[config.mk]
export PLATFORM = ihp-sg13g2
export DESIGN_NAME = goldschmidt_ctrl
export DESIGN_NICKNAME = d
export VERILOG_FILES = /design/src/rtl/goldschmidt_ctrl.sv
export SDC_FILE = /design/constraint.sdc
export NUM_CORES = 2
export LEC_CHECK = 0
export BUFFER_PORTS_ARGS = -buffer_cell sg13g2_buf_2
export CAP_MARGIN = 20
export CORE_MARGIN = 30
export CORE_UTILIZATION = 62
export CTS_BUF_LIST = sg13g2_buf_8 sg13g2_buf_16
export CTS_CLUSTER_SIZE = 7
export DETAILED_ROUTE_END_ITERATION = 8
export PLACE_DENSITY_LB_ADDON = 0.2
export SLEW_MARGIN = 10
export SYNTH_ARGS = -nofsm -noshare
export SYNTH_HDL_FRONTEND = slang
export SYNTH_SLANG_ARGS = --single-unit
[constraint.sdc]
create_clock -name clk -period 11.4 [get_ports clk]
set_input_delay 1.14 -clock clk [delete_from_list [all_inputs] [get_ports clk]]
set_output_delay 1.14 -clock clk [all_outputs]
set_load 0.03 [all_outputs]
[src/rtl/goldschmidt_ctrl.sv]
// Sequential Goldschmidt divider for unsigned Q8.8 operands. One shared 48x32
// multiplier alternates between refining the divisor (MUL_D) and the numerator (MUL_N).
module goldschmidt_ctrl #(
    parameter int ITERS = 5
) (
    input  logic        clk,
    input  logic        rst_n,
    input  logic        start,
    input  logic [15:0] n,
    input  logic [15:0] d,
    output logic        busy,
    output logic        done,
    output logic [15:0] q,
    output logic        dbz,
    output logic [2:0]  state_dbg
);

    // Handshake: start is taken only while busy is low (IDLE); operands are latched
    // on that edge. done pulses for exactly one cycle with q/dbz valid, and busy is
    // already low in that cycle, so a new start may be presented alongside done.

    typedef enum logic [2:0] {
        IDLE  = 3'd0,
        NORM  = 3'd1,
        MUL_D = 3'd2,
        MUL_N = 3'd3,
        OUT   = 3'd4
    } state_t;

    localparam logic [3:0] ITERS_L = 4'(ITERS);

    state_t      state;
    state_t      state_next;
    logic [15:0] n_lat;
    logic [15:0] d_lat;
    logic [31:0] d_acc;
    logic [47:0] n_acc;
    logic [31:0] f_reg;
    logic [3:0]  cnt;

    logic [3:0]  lead_p;
    logic [4:0]  norm_sh;
    logic [31:0] f_calc;
    logic [47:0] mul_a;
    logic [31:0] mul_b;
    logic [79:0] mul_p;
    logic [47:0] mul_sh;
    logic [3:0]  cnt_inc;
    logic        sat;

    // Leading-one position of the latched divisor; d_lat is non-zero whenever NORM runs.
    always_comb begin
        lead_p = 4'd0;
        for (int i = 0; i < 16; i++) begin
            if (d_lat[i]) lead_p = 4'(i);
        end
    end

    assign norm_sh = 5'd30 - {1'b0, lead_p};

    // 2.0 - D in Q1.31 is the two's complement of D over 32 bits.
    assign f_calc  = 32'd0 - d_acc;
    assign mul_a   = (state == MUL_D) ? {16'd0, d_acc} : n_acc;
    assign mul_b   = (state == MUL_D) ? f_calc : f_reg;
    assign mul_p   = {32'd0, mul_a} * {48'd0, mul_b};
    assign mul_sh  = 48'(mul_p >> 31);
    assign cnt_inc = cnt + 4'd1;
    assign sat     = |n_acc[47:39];

    assign state_dbg = state;

    always_ff @(posedge clk) begin
        if (!rst_n) begin
            state <= IDLE;
        end else begin
            state <= state_next;
        end
    end

    always_comb begin
        state_next = state;
        busy       = 1'b1;
        case (state)
            IDLE: begin
                busy = 1'b0;
                if (start) state_next = (d == 16'd0) ? OUT : NORM;
            end
            NORM:    state_next = MUL_D;
            MUL_D:   state_next = MUL_N;
            MUL_N:   state_next = (cnt_inc < ITERS_L) ? MUL_D : OUT;
            OUT:     state_next = IDLE;
            default: state_next = IDLE;
        endcase
    end

    always_ff @(posedge clk) begin
        if (!rst_n) begin
            n_lat <= 16'd0;
            d_lat <= 16'd0;
            d_acc <= 32'd0;
            n_acc <= 48'd0;
            f_reg <= 32'd0;
            cnt   <= 4'd0;
            done  <= 1'b0;
            q     <= 16'h0000;
            dbz   <= 1'b0;
        end else begin
            done <= 1'b0;
            case (state)
                IDLE: begin
                    if (start) begin
                        n_lat <= n;
                        d_lat <= d;
                    end
                end
                NORM: begin
                    d_acc <= {16'd0, d_lat} << norm_sh;
                    n_acc <= {32'd0, n_lat} << norm_sh;
                    cnt   <= 4'd0;
                end
                MUL_D: begin
                    f_reg <= f_calc;
                    d_acc <= mul_sh[31:0];
                end
                MUL_N: begin
                    n_acc <= mul_sh;
                    cnt   <= cnt_inc;
                end
                OUT: begin
                    done <= 1'b1;
                    if (d_lat == 16'd0) begin
                        q   <= 16'hFFFF;
                        dbz <= 1'b1;
                    end else begin
                        q   <= sat ? 16'hFFFF : n_acc[38:23];
                        dbz <= 1'b0;
                    end
                end
                default: ;
            endcase
        end
    end

endmodule

==> results.ini <==
[place]
gp_congestion = 0.839
placed_cells = 13832
io_buffers = 56
dp_hpwl_mm = 452

[drt]
wire_per_inst_microns = 38.0
num_vias = 106579
ant_nets = 0
drt-initial-drc-count = 13620
wl_mm = 528
drc = 0
viasPerCell = 7.67
first_pass_iters = 8

[sta]
fin_crit_sh_pct = 82.2
rsz0062_at_grt = no
slew_viol_final = 0
whs_ns = 0.326
fin_worst_skew_ns = 0.00990
finalHoldViolCount = 0
tns_ns = 0
fin_crit_ns = 9.37
drv_fanout = 1
timing.slew.headroom_pct = 50.4
final-setup-viol-count = 0
fmax_ghz = 0.107
worst_slew_pin_slew_ns = 1.24

[flow_run]
cap_violations = 0

[clock_tree]
clkSinkCount = 169
cts_setup_buffers = 0
insertion_delay_ns = 0.30
path_clk_slew_ns = 0.02
postCtsHoldBufs = 0
root_buffer = buf_16
ctsResizeCount = 0
cts_buffer_depth = 3
cts_tree = built
cts_buffers = 49
ctsHtreeMaxLevel = 5

[synthesis]
syn_area_sq_mm = 0.159
postSynthCellCount = 14848
yosys.area.top_type = xnor2_1
synth_top_flop_cell = dfrbpq_1
synthTopCellsByArea = xnor2_1, nand2_1, o21ai_1
synth_top_cell_area_share_pct = 17.6
ys_warn_count = 1
synth_seq_cells = 169
synth_cell_type_count = 45
yosysSeqAreaShare_pct = 5.20
syn_avg_cell_area_sq_um = 10.7

[power]
p_int_w = 0.00205
switching_power_w = 0.00191
pwr-share-clk_pct = 22.3
p_seq_share_pct = 23.2
ir_drop_v = 0.00165
leakagePower_nw = 7260
power.share.switching_pct = 48.1
powerDensity_mw_per_mm2 = 26.8
combPwrFrac_pct = 54.5

[finish]
most-common-layout-cells = nand2_1, xnor2_1, o21ai_1
stdcell_count = 13890
largest_register_ffs = 48
antenna_cells = 0
final_nets = 13918
multi_input_comb_area_sq_mm = 0.128
drive_gt1_share_pct = 1.77
seqCellArea_sq_mm = 0.00828
n_fill_cell = 15421
syn2layout_area_growth_pct = -7.02

[critical_path]
cp_num_cells = 39
path_max_fanout = 8
crit_buf_inv = 2
cpPeakStageDelay_ns = 0.87
path_class = flop to flop
critical_path.slowest_cell = nand3_1
crit_family = simple AND/OR/NAND/NOR gates
worstPathRequired_ns = 11.58
crit_path_end_kind = flop
critPathLaunchType = flop
path_common_cell = a221oi_1
reg2regPathDepth = 39
arrival_ns = 9.55

[die]
ioPinCount = 57
fp.dieW_microns = 567
n_tap_cell = 0
initial_core_util_pct = 62.1
core-area_sq_mm = 0.257
die_area_sq_mm = 0.321
rows = 134
die_h_microns = 567

[grt]
grt_usage_pct = 20.2
grt_max_degree = 17
grt_pass1_vias = 92236
grt_overflow_total = 0
antenna_found_initial = 0
grt_pass1_wl_mm = 740

[min_path]
min_path_cells = 2
min_path_type = flop to flop

[outcome]
run_status = complete, but fails checks
failed_checks = fanout limit

==> path summary, 6_finish.rpt <==
path	slack, ns	end	from
max	2.03	n_acc[22]	state_dbg[0]
min	0.33	cnt[3]	cnt[3]
max reg2reg	2.03	n_acc[22]	state_dbg[0]
min reg2reg	0.33	cnt[3]	cnt[3]
==> layout make-up <==
| class | count | share of cell area [%] |
|---|---|---|
| Multi-Input combinational cell | 12265 | 86.3 |
| Sequential cell | 169 | 5.59 |
| Timing Repair Buffer | 951 | 4.73 |
| Tie cell | 169 | 0.828 |
| Clock buffer | 49 | 1.50 |
| Clock inverter | 9 | 0.0331 |
| Inverter | 278 | 1.03 |
==> cells by family after synthesis <==
kind of cell,share of synthesized area (%)
muxes,2.12
and+or+nand+nor,31.6
xor gates and xnor gates,23.3
DFF,5.20
other,0.00456
AOI/OAI and AO/OA,23.2
buffers and inverters,14.6
==> cell usage after synthesis (2+ instances only) <==
master and count:
nand3b_1 34, buf_16 22, and4_1 56, nand4_1 206, and3_1 125, a221oi_1 223, a21oi_2 40, buf_1 1282
o21ai_1 1383, or3_1 138, and3_2 11, inv_1 273, mux2_1 178, nand2b_1 246, and2_1 381, nor2_1 1243
xnor2_1 1936, dfrbpq_1 169, nor2b_1 204, nor2b_2 2, a22oi_1 405, mux4_1 4, a21oi_1 1096, a21o_1 486
nor3_1 292, nand2_1 1936, a21o_2 3, nand3_1 579, or2_1 225, nor3_2 21, buf_2 397, nand2b_2 2
or4_1 34, xor2_1 624, inv_2 5, nor4_1 95, nor4_2 29, buf_4 271, buf_8 162, nor2_2 17
nand2_2 9
==> worst register-to-register path, delay by kind of cell, from the launching register on <==
kind	cells	stage delay (ns)
mux	2	0.39
flops	1	0.17
compound gates	12	1.97
xor+xnor	5	1.32
simple gates	18	4.94
buf+inv	2	0.44
==> routing by layer <==
| layer | vias up | track usage, % | routed length [microns] |
|---|---|---|---|
| Metal5 | - | 1.38 | 20200 |
| Metal4 | 1729 | 7.25 | 102000 |
| Metal3 | 9969 | 30.3 | 209000 |
| Metal2 | 47722 | 43.7 | 196000 |
| Metal1 | 47159 | - | - |
==> stage by stage <==
step,setup slack [ns],instance area (sq um),total power (W),util (%)
after global placement,2.26,146000,0.00293,56.9
after CTS,2.11,148000,0.00383,57.8
after global routing,1.54,148000,0.00405,57.8
after floorplan,5.52,161000,0.00252,-
final,2.03,148000,0.00396,57.8
after detailed placement,2.17,146000,0.00296,56.9
==> power by group through the flow <==
stage	Combinational (W)	Sequential, W	Clock (W)
final	0.00216	0.000919	0.000883
after global routing	0.00223	0.000919	0.000900
after CTS	0.00205	0.000914	0.000873
after detailed placement	0.00204	0.000920	0
after global placement	0.00201	0.000919	0
after floorplan	0.00166	0.000865	0
Power figures use the tool's default switching activity.
